<file path="config.mk">
export PLATFORM = ihp-sg13g2
export DESIGN_NAME = serial_addr_decoder
export DESIGN_NICKNAME = d
export VERILOG_FILES = /design/src/rtl/serial_addr_decoder.sv
export SDC_FILE = /design/constraint.sdc
export NUM_CORES = 1
export LEC_CHECK = 0
export BUFFER_PORTS_ARGS = -buffer_cell sg13g2_buf_1
export CORE_AREA = 20 20 83 86
export DETAILED_ROUTE_END_ITERATION = 10
export DIE_AREA = 0 0 103 106
export PLACE_DENSITY = 0.48
export REMOVE_ABC_BUFFERS = 1
export SKIP_LAST_GASP = 1
export SYNTH_ARGS = -nofsm -noshare
export SYNTH_HDL_FRONTEND = slang
export SYNTH_SLANG_ARGS = --single-unit
</file>
<file path="constraint.sdc">
create_clock -name CLK -period 1.1 [get_ports CLK]
set_input_delay 0.22 -clock CLK [delete_from_list [all_inputs] [get_ports CLK]]
set_output_delay 0.22 -clock CLK [all_outputs]
set_load 0.03 [all_outputs]
</file>
<file path="src/rtl/serial_addr_decoder.sv">
// Serial slave-address decoder: shifts an LSB-first address in while A_ADD/B_UTIL qualify it,
// then drives a one-hot registered select until SEL_CLR. Optional feature macro: ADDR_PARITY_EN.
module serial_addr_decoder #(
    parameter int ADDR_WIDTH = 2,
    parameter int NUM_SLAVES = 3
) (
    input  logic                  CLK,
    input  logic                  RSTN,
    input  logic                  A_ADD,
    input  logic                  B_UTIL,
    input  logic                  B_BUS_OUT,
    input  logic                  SEL_CLR,
    output logic [NUM_SLAVES-1:0] AD_SEL,
    output logic                  ADDR_VALID,
    output logic                  ADDR_ERR,
    output logic                  BUSY,
    output logic [1:0]            STATE_DBG
);

    typedef enum logic [1:0] {
        IDLE  = 2'd0,
        SHIFT = 2'd1,
        HOLD  = 2'd2
    } state_t;

`ifdef ADDR_PARITY_EN
    localparam int NBITS = ADDR_WIDTH + 1;
`else
    localparam int NBITS = ADDR_WIDTH;
`endif
    localparam int CW = $clog2(ADDR_WIDTH + 1);
    localparam logic [CW-1:0] LAST_IDX = CW'(NBITS - 1);

    state_t                  state_q, state_d;
    logic [NBITS-1:0]        sreg_q, sreg_d;
    logic [CW-1:0]           cnt_q, cnt_d;
    logic [NUM_SLAVES-1:0]   ad_sel_q, ad_sel_d;
    logic                    addr_valid_q, addr_valid_d;
    logic                    addr_err_q, addr_err_d;

    logic [NBITS-1:0]        base_sreg, cap_sreg;
    logic [CW-1:0]           base_cnt;
    logic [ADDR_WIDTH-1:0]   addr;
    logic [NUM_SLAVES-1:0]   match;
    logic                    parity_ok;

    // Valid/ready-free handshake: a bit is consumed on every edge where A_ADD and B_UTIL are both
    // high while not in HOLD; SEL_CLR is only meaningful in HOLD.
    always_comb begin
        state_d      = state_q;
        sreg_d       = sreg_q;
        cnt_d        = cnt_q;
        ad_sel_d     = ad_sel_q;
        addr_valid_d = 1'b0;
        addr_err_d   = 1'b0;

        // An IDLE-cycle sample lands in bit 0 of a freshly cleared register.
        base_sreg = (state_q == IDLE) ? '0 : sreg_q;
        base_cnt  = (state_q == IDLE) ? '0 : cnt_q;
        cap_sreg  = base_sreg;
        for (int i = 0; i < NBITS; i++) begin
            if (base_cnt == CW'(i)) begin
                cap_sreg[i] = B_BUS_OUT;
            end
        end
        addr = cap_sreg[ADDR_WIDTH-1:0];
`ifdef ADDR_PARITY_EN
        parity_ok = ~(^cap_sreg);
`else
        parity_ok = 1'b1;
`endif
        match = '0;
        for (int i = 0; i < NUM_SLAVES; i++) begin
            match[i] = (addr == ADDR_WIDTH'(i + 1));
        end

        case (state_q)
            IDLE, SHIFT: begin
                if (!A_ADD) begin
                    if (state_q == SHIFT) begin
                        state_d  = IDLE;
                        sreg_d   = '0;
                        cnt_d    = '0;
                        ad_sel_d = '0;
                    end
                end else begin
                    state_d = SHIFT;
                    sreg_d  = base_sreg;
                    cnt_d   = base_cnt;
                    if (B_UTIL) begin
                        if (base_cnt == LAST_IDX) begin
                            sreg_d   = '0;
                            cnt_d    = '0;
                            ad_sel_d = '0;
                            state_d  = IDLE;
                            if (!parity_ok) begin
                                addr_err_d = 1'b1;
                            end else if (addr == '0) begin
                                state_d = IDLE;
                            end else if (match == '0) begin
                                addr_err_d = 1'b1;
                            end else begin
                                ad_sel_d     = match;
                                addr_valid_d = 1'b1;
                                state_d      = HOLD;
                            end
                        end else begin
                            sreg_d = cap_sreg;
                            cnt_d  = base_cnt + CW'(1);
                        end
                    end
                end
            end
            HOLD: begin
                if (SEL_CLR) begin
                    ad_sel_d = '0;
                    state_d  = IDLE;
                end
            end
            default: begin
                state_d  = IDLE;
                sreg_d   = '0;
                cnt_d    = '0;
                ad_sel_d = '0;
            end
        endcase
    end

    always_ff @(posedge CLK) begin
        if (!RSTN) begin
            state_q      <= IDLE;
            sreg_q       <= '0;
            cnt_q        <= '0;
            ad_sel_q     <= '0;
            addr_valid_q <= 1'b0;
            addr_err_q   <= 1'b0;
        end else begin
            state_q      <= state_d;
            sreg_q       <= sreg_d;
            cnt_q        <= cnt_d;
            ad_sel_q     <= ad_sel_d;
            addr_valid_q <= addr_valid_d;
            addr_err_q   <= addr_err_d;
        end
    end

    assign AD_SEL     = ad_sel_q;
    assign ADDR_VALID = addr_valid_q;
    assign ADDR_ERR   = addr_err_q;
    assign BUSY       = (state_q != IDLE);
    assign STATE_DBG  = state_q;

endmodule

</file>
==> metrics.csv, run 1 <==
stage;metric;value;unit
sta;worst_pin_slew;0.1385;ns
clock_tree;cts_buffers;3;
layout;finish.utilization;0.3264;
yosys;synth_warnings;1;
power;p_per_area;629.0;mW/mm²
die;initial_utilization;0.2678;
sta;max_slew_margin;0.9448;
die;fp.dieH;106;µm
yosys;yosysSeqAreaShare;0.5333;
critical_path;max_stage_delay;0.23;ns
sta;setup_tns;0;ns
critical_path;crit_start;STATE_DBG[1]$_SDFFE_PN0P_;
route;vias;473;
power;p_leak;157.5;nW
die;row_count;16;
layout;nets;102;
critical_path;cp_max_fo;6;
grt;antenna_found_initial;0;
yosys;yosysTopAreaCellShare;0.5333;
critical_path;r2r_cells;6;
sta;fmax;1011;MHz
route;wl_per_cell;17.73;µm
yosys;synthTopCellsByArea;dfrbpq_1, o21ai_1, nor2_1, nand2_1, a21oi_1;
sta;post-route-min-period;0.9889;ns
sta;rsz0062_at_grt;false;
yosys;synth_compound_area_frac;0.1202;
critical_path;cpMostUsedCell;o21ai_1;
critical_path;setup.worst_path.class;reg2reg;
grt;track_usage;0.02495;
critical_path;required;1.15;ns
layout;area_growth;21.90;%
yosys;synth_cell_types;19;
die;io_pins;14;
clock_tree;clkLatencyLatePin;0.17;ns
clock_tree;ctsHtreeMaxLevel;1;
clock_tree;max-clock-path-buffers;2;
layout;fillers;275;
clock_tree;tritoncts;built;
die;die_w;103;µm
route;drtIter0Drc;13;
critical_path;critPathCaptureType;flop;
clock_tree;numClockSinks;11;
route;drc_errors;0;
placed_design;place_hpwl;1427;µm
layout;drive_above_1_share;0.05263;
grt;grt_pass1_vias;515;
critical_path;cp_slowest_cell;dfrbpq_1;
critical_path;critPathCapture;STATE_DBG[1]$_SDFFE_PN0P_;
yosys;synth_comb_area_leader;simple AND/OR/NAND/NOR gates;
clock_tree;post-cts-setup-buffers;0;
yosys;synth.avg_cell_area;15.55;µm²
yosys;synth_cells;65;
grt;overflow;0;
critical_path;r2r_slack;0.11;ns
layout;multi_input_area;424.6;µm²
flow_run;max_cap_violations;0;
grt;grt_max_degree;7;
layout;regArea;538.9;µm²
die;core;0.003774;mm²
sta;fin_skew;0.006455;ns
yosys;synthSimpleGateAreaFrac;0.2496;
clock_tree;cts_root_buf;buf_2;
die;fp.dieArea;0.01092;mm²
layout;n_antenna_cell;0;
yosys;netlist_area;0.001011;mm²
placed_design;gp_congestion;0.4839;
yosys;synthXorXnorAreaFrac;0.01436;
clock_tree;cts.clk_slew.worst_paths;0.07;ns
min_path;min_path_cells;3;
yosys;synth_top_cell_by_area;dfrbpq_1;
route;drtAntennaViolNets;0;
critical_path;r2r-start;STATE_DBG[1]$_SDFFE_PN0P_;
critical_path;r2r_end;STATE_DBG[1]$_SDFFE_PN0P_;
yosys;ys_ff_latch;11;
clock_tree;hold_buffers;0;
sta;drv_fanout;0;
route;firstDrtPassIters;2;
power;peakVddDrop;4.626;mV
clock_tree;postCtsResizedCells;0;
critical_path;cp-start-kind;flop;
yosys;synth_flop_cell;dfrbpq_1;
yosys;synthTopCellsByCount;dfrbpq_1, nor2_1, nand2_1, o21ai_1, inv_1;
placed_design;io_buffers;13;
yosys;synthMuxAreaShare;0.03591;
sta;period_share;0.8990;
sta;setup-violations-final;0;
critical_path;arrival;1.04;ns
sta;hold_viol_final;0;
sta;final-max-slew-violation-count;0;
route;viasPerCell;4.979;
critical_path;crit_chain;nor2_1 > inv_1 > o21ai_1 > mux2_1 > nor2b_1 > o21ai_1;
route;wl;1684;µm
grt;grt_pass1_wl;2908;µm
run_status;status;complete, no violations;
yosys;yosysMostFrequentCell;dfrbpq_1;
min_path;hold_class;in2reg;
die;nWellTaps;0;
==> worst min-delay path by stage <==
| stage | from | end | slack, ns |
|---|---|---|---|
| floorplan | sreg_q[1]$_SDFFE_PN0P_ | sreg_q[1]$_SDFFE_PN0P_ | 0.25 |
| global placement | sreg_q[1]$_SDFFE_PN0P_ | sreg_q[1]$_SDFFE_PN0P_ | 0.27 |
| detailed placement | AD_SEL[2]$_SDFFE_PN0P_ | AD_SEL[2]$_SDFFE_PN0P_ | 0.27 |
| CTS | RSTN | cnt_q[1]$_SDFFE_PN0P_ | 0.24 |
| global route | RSTN | cnt_q[1]$_SDFFE_PN0P_ | 0.26 |
| finish | RSTN | cnt_q[1]$_SDFFE_PN0P_ | 0.25 |
==> routing by layer <==
metal / track usage / wire, µm
Metal5: 0 / 0
Metal3: 0.04444 / 795
Metal2: 0.05701 / 879
Metal4: 0 / 10
==> registers in the layout (all words and copies together), names as in the netlist <==
signal and cells:
ADDR_ERR 1, cnt_q 2, sreg_q 2, STATE_DBG 2
AD_SEL 3, ADDR_VALID 1
==> report_power, final <==
part / internal, W / switching [W] / total (W)
clock: 0.0000572 / 0.0000818 / 0.000139
combinational: 0.0000268 / 0.0000522 / 0.0000790
sequential: 0.000550 / 0.00000643 / 0.000557
==> critical path, delay by kind of cell, from the launching register on <==
family                 cells  cell delay [ns]
AOI/OAI and AO/OA          2             0.13
DFF                        1             0.23
and+or+nand+nor            2             0.22
muxes                      1             0.22
buffers and inverters      1             0.08
==> logic make-up (layout without fill, tap and decap cells) <==
family | Yosys count | in the layout
compound gates | 13 | 13
xor+xnor | 1 | 1
buf+inv | 6 | 26
flops | 11 | 11
mux | 2 | 2
other cells | 2 | 12
simple gates | 30 | 30
==> layout make-up <==
cell class,instances,area share
Sequential cell,11,0.4374
Inverter,6,0.02651
Clock inverter,1,0.004418
Clock buffer,3,0.02209
Tie cell,12,0.07069
Timing Repair Buffer,16,0.09426
Multi-Input combinational cell,46,0.3446
==> per-stage QoR <==
step           hold slack [ns]  setup slack (ns)  cell area (µm²)  instances  power [W]
2_1_floorplan           0.2533           0.03794             1083         75  0.0006200
3_3_place_gp            0.2723           0.07755             1199         91  0.0006468
3_5_place_dp            0.2740           0.08067             1199         91  0.0006461
4_1_cts                 0.2436           0.09507             1232         95  0.0007836
5_1_grt                 0.2568          0.006069             1232         95  0.0008094
6_report                0.2514            0.1111             1232         95  0.0007749
==> layout by cell type, fill, tap and decap left out, drive strengths merged <==
cell type	n
dfrbpq	11
nand4	1
buf	19
a21oi	4
nand3	3
or2	1
nand2	8
nor2b	4
nor3	2
o21ai	7
nand2b	3
tielo	1
tiehi	11
xnor2	1
a22oi	2
mux2	2
nor2	8
inv	7
Note: power is estimated with default switching activity, not from simulation.
==> inputs of run 2 (changes only) <==
--- a/config.mk
+++ b/config.mk
@@ -5,7 +5,7 @@
 export SDC_FILE = /design/constraint.sdc
 export NUM_CORES = 1
 export LEC_CHECK = 0
-export BUFFER_PORTS_ARGS = -buffer_cell sg13g2_buf_1
+export BUFFER_PORTS_ARGS = -buffer_cell sg13g2_buf_2
 export CORE_AREA = 20 20 83 86
 export DETAILED_ROUTE_END_ITERATION = 10
 export DIE_AREA = 0 0 103 106
==> metrics.csv, run 2 (same netlist as run 1, synthesis figures left out) <==
stage;metric;value;unit
clock_tree;cts.clk_slew.worst_paths;0.07;ns
placed_design;placedCellCount;91;
sta;fin_skew;0.006999;ns
die;fp.dieH;106;µm
critical_path;cp-start-kind;flop;
sta;worst_pin_slew;0.1474;ns
sta;setup_tns;0;ns
min_path;holdPathEnd;cnt_q[1]$_SDFFE_PN0P_;
clock_tree;cts_root_buf;buf_2;
power;peakVddDrop;2.361;mV
placed_design;place_hpwl;1479;µm
route;wl_per_cell;19.30;µm
layout;area_growth;25.13;%
die;io_pins;14;
power;pwr-share-comb;0.110;
power;p_switching;0.0001485;W
route;vias;493;
critical_path;cp_max_fo;4;
placed_design;gp_congestion;0.4844;
run_status;status;complete, no violations;
die;core;0.003774;mm²
sta;hold_viol_final;0;
layout;finish.utilization;0.3351;
sta;post-route-min-period;0.9893;ns
layout;nets;103;
sta;fmax;1011;MHz
clock_tree;tritoncts;built;
power;power.internal;0.0006389;W
die;fp.dieArea;0.01092;mm²
clock_tree;cts_buffers;3;
route;wl_metal3;811;µm
power;totalPowerFinal;0.0007876;W
layout;final_cell_mix;buf_2, dfrbpq_1, tiehi, nor2_1;
clock_tree;numClockSinks;11;
min_path;min_path_cells;3;
placed_design;io_buffers;13;
critical_path;r2r-start;cnt_q[1]$_SDFFE_PN0P_;
sta;max_slew_margin;0.9412;
sta;rsz0062_at_grt;false;
power;p_seq_frac;0.704;
clock_tree;clkLatencyLatePin;0.17;ns
critical_path;r2r_end;AD_SEL[1]$_SDFFE_PN0P_;
critical_path;required;1.14;ns
layout;drive_above_1_share;0.1979;
die;initial_utilization;0.2678;
layout;n_antenna_cell;0;
grt;antenna_found_initial;0;
route;drtIter0Drc;48;
sta;period_share;0.8994;
route;viasPerCell;5.135;
route;wl;1853;µm
layout;largest_reg_flops;3;
power;clockPowerShare;0.186;
clock_tree;ctsHtreeMaxLevel;1;
grt;overflow;0;
min_path;min_from;RSTN;
sta;final-max-slew-violation-count;0;
grt;grt_max_degree;7;
critical_path;arrival;1.03;ns
power;p_leak;157.9;nW
grt;track_usage;0.02717;
min_path;hold_class;in2reg;
sta;drv_fanout;0;
power;p_per_area;622.7;mW/mm²
route;drc_errors;0;
route;firstDrtPassIters;3;
grt;grt_pass1_wl;3132;µm
die;die_w;103;µm
grt;grt_pass1_vias;534;
route;wl_metal4;15;µm
die;nWellTaps;0;
critical_path;r2r_slack;0.11;ns
clock_tree;max-clock-path-buffers;2;
critical_path;r2r_cells;5;
power;switching_share;0.1886;
layout;layout_commonest_cell;buf_2;
flow_run;max_cap_violations;0;
route;metal2Wirelength;1026;µm
critical_path;setup.worst_path.class;reg2reg;
sta;setup-violations-final;0;
route;drtAntennaViolNets;0;
critical_path;critPathCaptureType;flop;
layout;finalNonFillerCells;96;
die;row_count;16;
## run 2: worst max path at each step
stage	start	endpoint	slack, ns	cells after the start
2_1_floorplan	STATE_DBG[0]$_SDFFE_PN0P_	STATE_DBG[1]$_SDFFE_PN0P_	0.04	6
3_3_place_gp	B_UTIL	AD_SEL[1]$_SDFFE_PN0P_	0.10	6
3_5_place_dp	B_UTIL	AD_SEL[2]$_SDFFE_PN0P_	0.07	6
4_1_cts	STATE_DBG[1]$_SDFFE_PN0P_	AD_SEL[2]$_SDFFE_PN0P_	0.1	6
5_1_grt	cnt_q[0]$_SDFFE_PN0P_	AD_SEL[1]$_SDFFE_PN0P_	0.007	5
6_report	cnt_q[1]$_SDFFE_PN0P_	AD_SEL[1]$_SDFFE_PN0P_	0.11	5
## run 2: area by class of cell
cell class	instances	area, µm²
multi-input cells	46	424.6
repair buffers	17	148.8
clock buffers	3	27.22
flip-flops and latches	11	538.9
fillers	268	2509
inverters	6	32.66
clock inverters	1	5.443
tie cells	12	87.09
## run 2: critical path, cell delays in order (launching register included)
cell      delay [ns]
dfrbpq_1        0.22
nand2b_1        0.11
o21ai_1         0.16
nand3_1         0.14
or2_1           0.14
o21ai_1         0.09
## run 2: power groups by stage
stage | Clock [W] | Sequential, W | Combinational (W)
floorplan | 0 | 0.000575 | 0.0000452
global placement | 0 | 0.000565 | 0.0000860
detailed placement | 0 | 0.000565 | 0.0000845
CTS | 0.000154 | 0.000554 | 0.0000851
global route | 0.000170 | 0.000554 | 0.0000973
finish | 0.000146 | 0.000555 | 0.0000864
## run 2: through the flow
step | worst slack (ns) | hold WS (ns) | instance area (µm²)
floorplan | 0.03794 | 0.2533 | 1083
global route | 0.006987 | 0.2186 | 1265
CTS | 0.09632 | 0.2153 | 1256
detailed placement | 0.06821 | 0.2691 | 1223
global placement | 0.1008 | 0.2731 | 1223
finish | 0.1107 | 0.2193 | 1265
## run 2: what timing repair did
action                                  in CTS  in global routing
hold buffers                                 0                  0
gates resized for setup                      0                  1
endpoints found under the setup margin       0                  3
setup buffers                                0                  1
## run 2: metal layers
metal | GRT usage | part of all wire | vias up
Metal1 | - | - | 271
Metal2 | 0.06759 | 0.55 | 216
Metal3 | 0.04444 | 0.44 | 6
Metal4 | 0 | 0.0081 | 0
Metal5 | 0 | 0 | -
==> inputs of run 3 (changes only) <==
--- a/config.mk
+++ b/config.mk
@@ -6,9 +6,9 @@
 export NUM_CORES = 1
 export LEC_CHECK = 0
 export BUFFER_PORTS_ARGS = -buffer_cell sg13g2_buf_2
-export CORE_AREA = 20 20 83 86
+export CORE_AREA = 18 18 81 84
 export DETAILED_ROUTE_END_ITERATION = 10
-export DIE_AREA = 0 0 103 106
+export DIE_AREA = 0 0 99 102
 export PLACE_DENSITY = 0.48
 export REMOVE_ABC_BUFFERS = 1
 export SKIP_LAST_GASP = 1
==> metrics.csv, run 3 (same netlist as run 1, synthesis figures left out) <==
stage;metric;value;unit
run_status;status;complete, no violations;
power;clockPowerShare;0.184;
placed_design;gp_congestion;0.4564;
die;die_w;99;µm
route;viasPerCell;4.781;
flow_run;max_cap_violations;0;
route;firstDrtPassIters;3;
layout;layout_commonest_cell;buf_2;
power;p_seq_frac;0.707;
sta;setup-violations-final;0;
die;nWellTaps;0;
clock_tree;ctsHtreeMaxLevel;1;
grt;antenna_found_initial;0;
min_path;holdPathEnd;cnt_q[1]$_SDFFE_PN0P_;
layout;area_growth;25.31;%
grt;grt_pass1_wl;2966;µm
critical_path;cp_max_fo;4;
grt;overflow;0;
route;wl_metal3;800;µm
critical_path;critPathCaptureType;flop;
critical_path;required;1.14;ns
clock_tree;cts_buffers;3;
sta;rsz0062_at_grt;false;
route;wl_metal4;2;µm
power;p_leak;172.2;nW
power;peakVddDrop;3.399;mV
route;wl_per_cell;18.54;µm
sta;max_slew_margin;0.9421;
critical_path;r2r-start;cnt_q[1]$_SDFFE_PN0P_;
die;fp.dieArea;0.01010;mm²
min_path;min_path_cells;3;
min_path;min_from;RSTN;
clock_tree;numClockSinks;11;
die;initial_utilization;0.2520;
grt;grt_max_degree;7;
power;p_switching;0.0001462;W
sta;final-max-slew-violation-count;0;
clock_tree;clkLatencyLatePin;0.17;ns
die;row_count;17;
layout;n_antenna_cell;0;
power;p_per_area;620.5;mW/mm²
min_path;hold_class;in2reg;
route;wl;1780;µm
route;vias;459;
grt;track_usage;0.02837;
die;io_pins;14;
sta;setup_tns;0;ns
layout;drive_above_1_share;0.2083;
clock_tree;max-clock-path-buffers;2;
route;drc_errors;0;
sta;drv_fanout;0;
layout;final_cell_mix;buf_2, tiehi, dfrbpq_1, nor2_1;
route;drtAntennaViolNets;0;
critical_path;cp-start-kind;flop;
route;drtIter0Drc;14;
placed_design;io_buffers;13;
power;power.internal;0.0006394;W
critical_path;r2r_end;STATE_DBG[1]$_SDFFE_PN0P_;
clock_tree;cts_root_buf;buf_2;
sta;hold_viol_final;0;
layout;nets;103;
power;switching_share;0.1861;
die;fp.dieH;102;µm
layout;largest_reg_flops;3;
critical_path;r2r_cells;6;
route;metal2Wirelength;977;µm
sta;fin_skew;0.01108;ns
grt;grt_pass1_vias;527;
placed_design;place_hpwl;1421;µm
power;pwr-share-comb;0.109;
die;core;0.004010;mm²
critical_path;setup.worst_path.class;reg2reg;
sta;post-route-min-period;0.9979;ns
critical_path;r2r_slack;0.10;ns
layout;fin_area;0.001266;mm²
placed_design;placed_area;0.001223;mm²
critical_path;arrival;1.03;ns
sta;worst_pin_slew;0.1453;ns
sta;period_share;0.9072;
clock_tree;tritoncts;built;
clock_tree;cts.clk_slew.worst_paths;0.07;ns
sta;fmax;1002;MHz
-- run 3: layout make-up --
class                      count  area (µm²)
tie                           12       87.09
fill                         289        2743
timing repair buffer          17       148.8
sequential                    11       540.7
multi-input combinational     46       424.6
clock inverter                 1       5.443
inverter                       6       32.66
clock buffer                   3       27.22
-- run 3: per-stage QoR --
stage                     hold slack [ns]  power (W)  instances  worst slack [ns]    util
after floorplan                    0.2533  0.0006200         75           0.03794       -
final                              0.2147  0.0007858         96            0.1021  0.3158
after detailed placement           0.2768  0.0006500         91           0.06812  0.3050
after CTS                          0.2056  0.0007910         95            0.1099  0.3131
after global routing               0.2028  0.0008241         96           0.01088  0.3158
after global placement             0.2713  0.0006510         91           0.08155  0.3050
-- run 3: power by group through the flow --
| stage | sequential (W) | combinational [W] | clock (W) |
|---|---|---|---|
| 5_1_grt | 0.000555 | 0.0000969 | 0.000172 |
| 6_report | 0.000556 | 0.0000853 | 0.000145 |
| 3_5_place_dp | 0.000566 | 0.0000844 | 0 |
| 4_1_cts | 0.000554 | 0.0000846 | 0.000152 |
| 3_3_place_gp | 0.000566 | 0.0000854 | 0 |
| 2_1_floorplan | 0.000575 | 0.0000452 | 0 |
-- run 3: how the worst max path moves through the flow --
stage / endpoint / startpoint / slack, ns / cells after the start
global placement: STATE_DBG[1]$_SDFFE_PN0P_ / STATE_DBG[0]$_SDFFE_PN0P_ / 0.08 / 6
detailed placement: AD_SEL[2]$_SDFFE_PN0P_ / B_UTIL / 0.07 / 6
CTS: AD_SEL[2]$_SDFFE_PN0P_ / cnt_q[0]$_SDFFE_PN0P_ / 0.11 / 5
finish: STATE_DBG[1]$_SDFFE_PN0P_ / cnt_q[1]$_SDFFE_PN0P_ / 0.10 / 6
global route: AD_SEL[2]$_SDFFE_PN0P_ / cnt_q[1]$_SDFFE_PN0P_ / 0.01 / 5
floorplan: STATE_DBG[1]$_SDFFE_PN0P_ / STATE_DBG[0]$_SDFFE_PN0P_ / 0.04 / 6
-- run 3: per-layer routing --
metal   up-vias  share of wire  global-route usage
Metal5        -              0                   0
Metal4        0         0.0011                   0
Metal3        2           0.45             0.04905
Metal2      186           0.55             0.06582
Metal1      271              -                   -
-- run 3: critical path: stages (launching register included) --
cell and delay (ns):
dfrbpq_1 0.22, nand2b_1 0.11, o21ai_1 0.15, nand3_1 0.14, buf_1 0.10, buf_1 0.07
o21ai_1 0.09
-- run 3: what timing repair did --
| item | 4_1_cts | 5_1_grt |
|---|---|---|
| gates resized for setup | 0 | 2 |
| hold buffers | 0 | 0 |
| endpoints found under the setup margin | 0 | 2 |
| hold endpoints to repair | 0 | 0 |
| setup buffers | 0 | 1 |
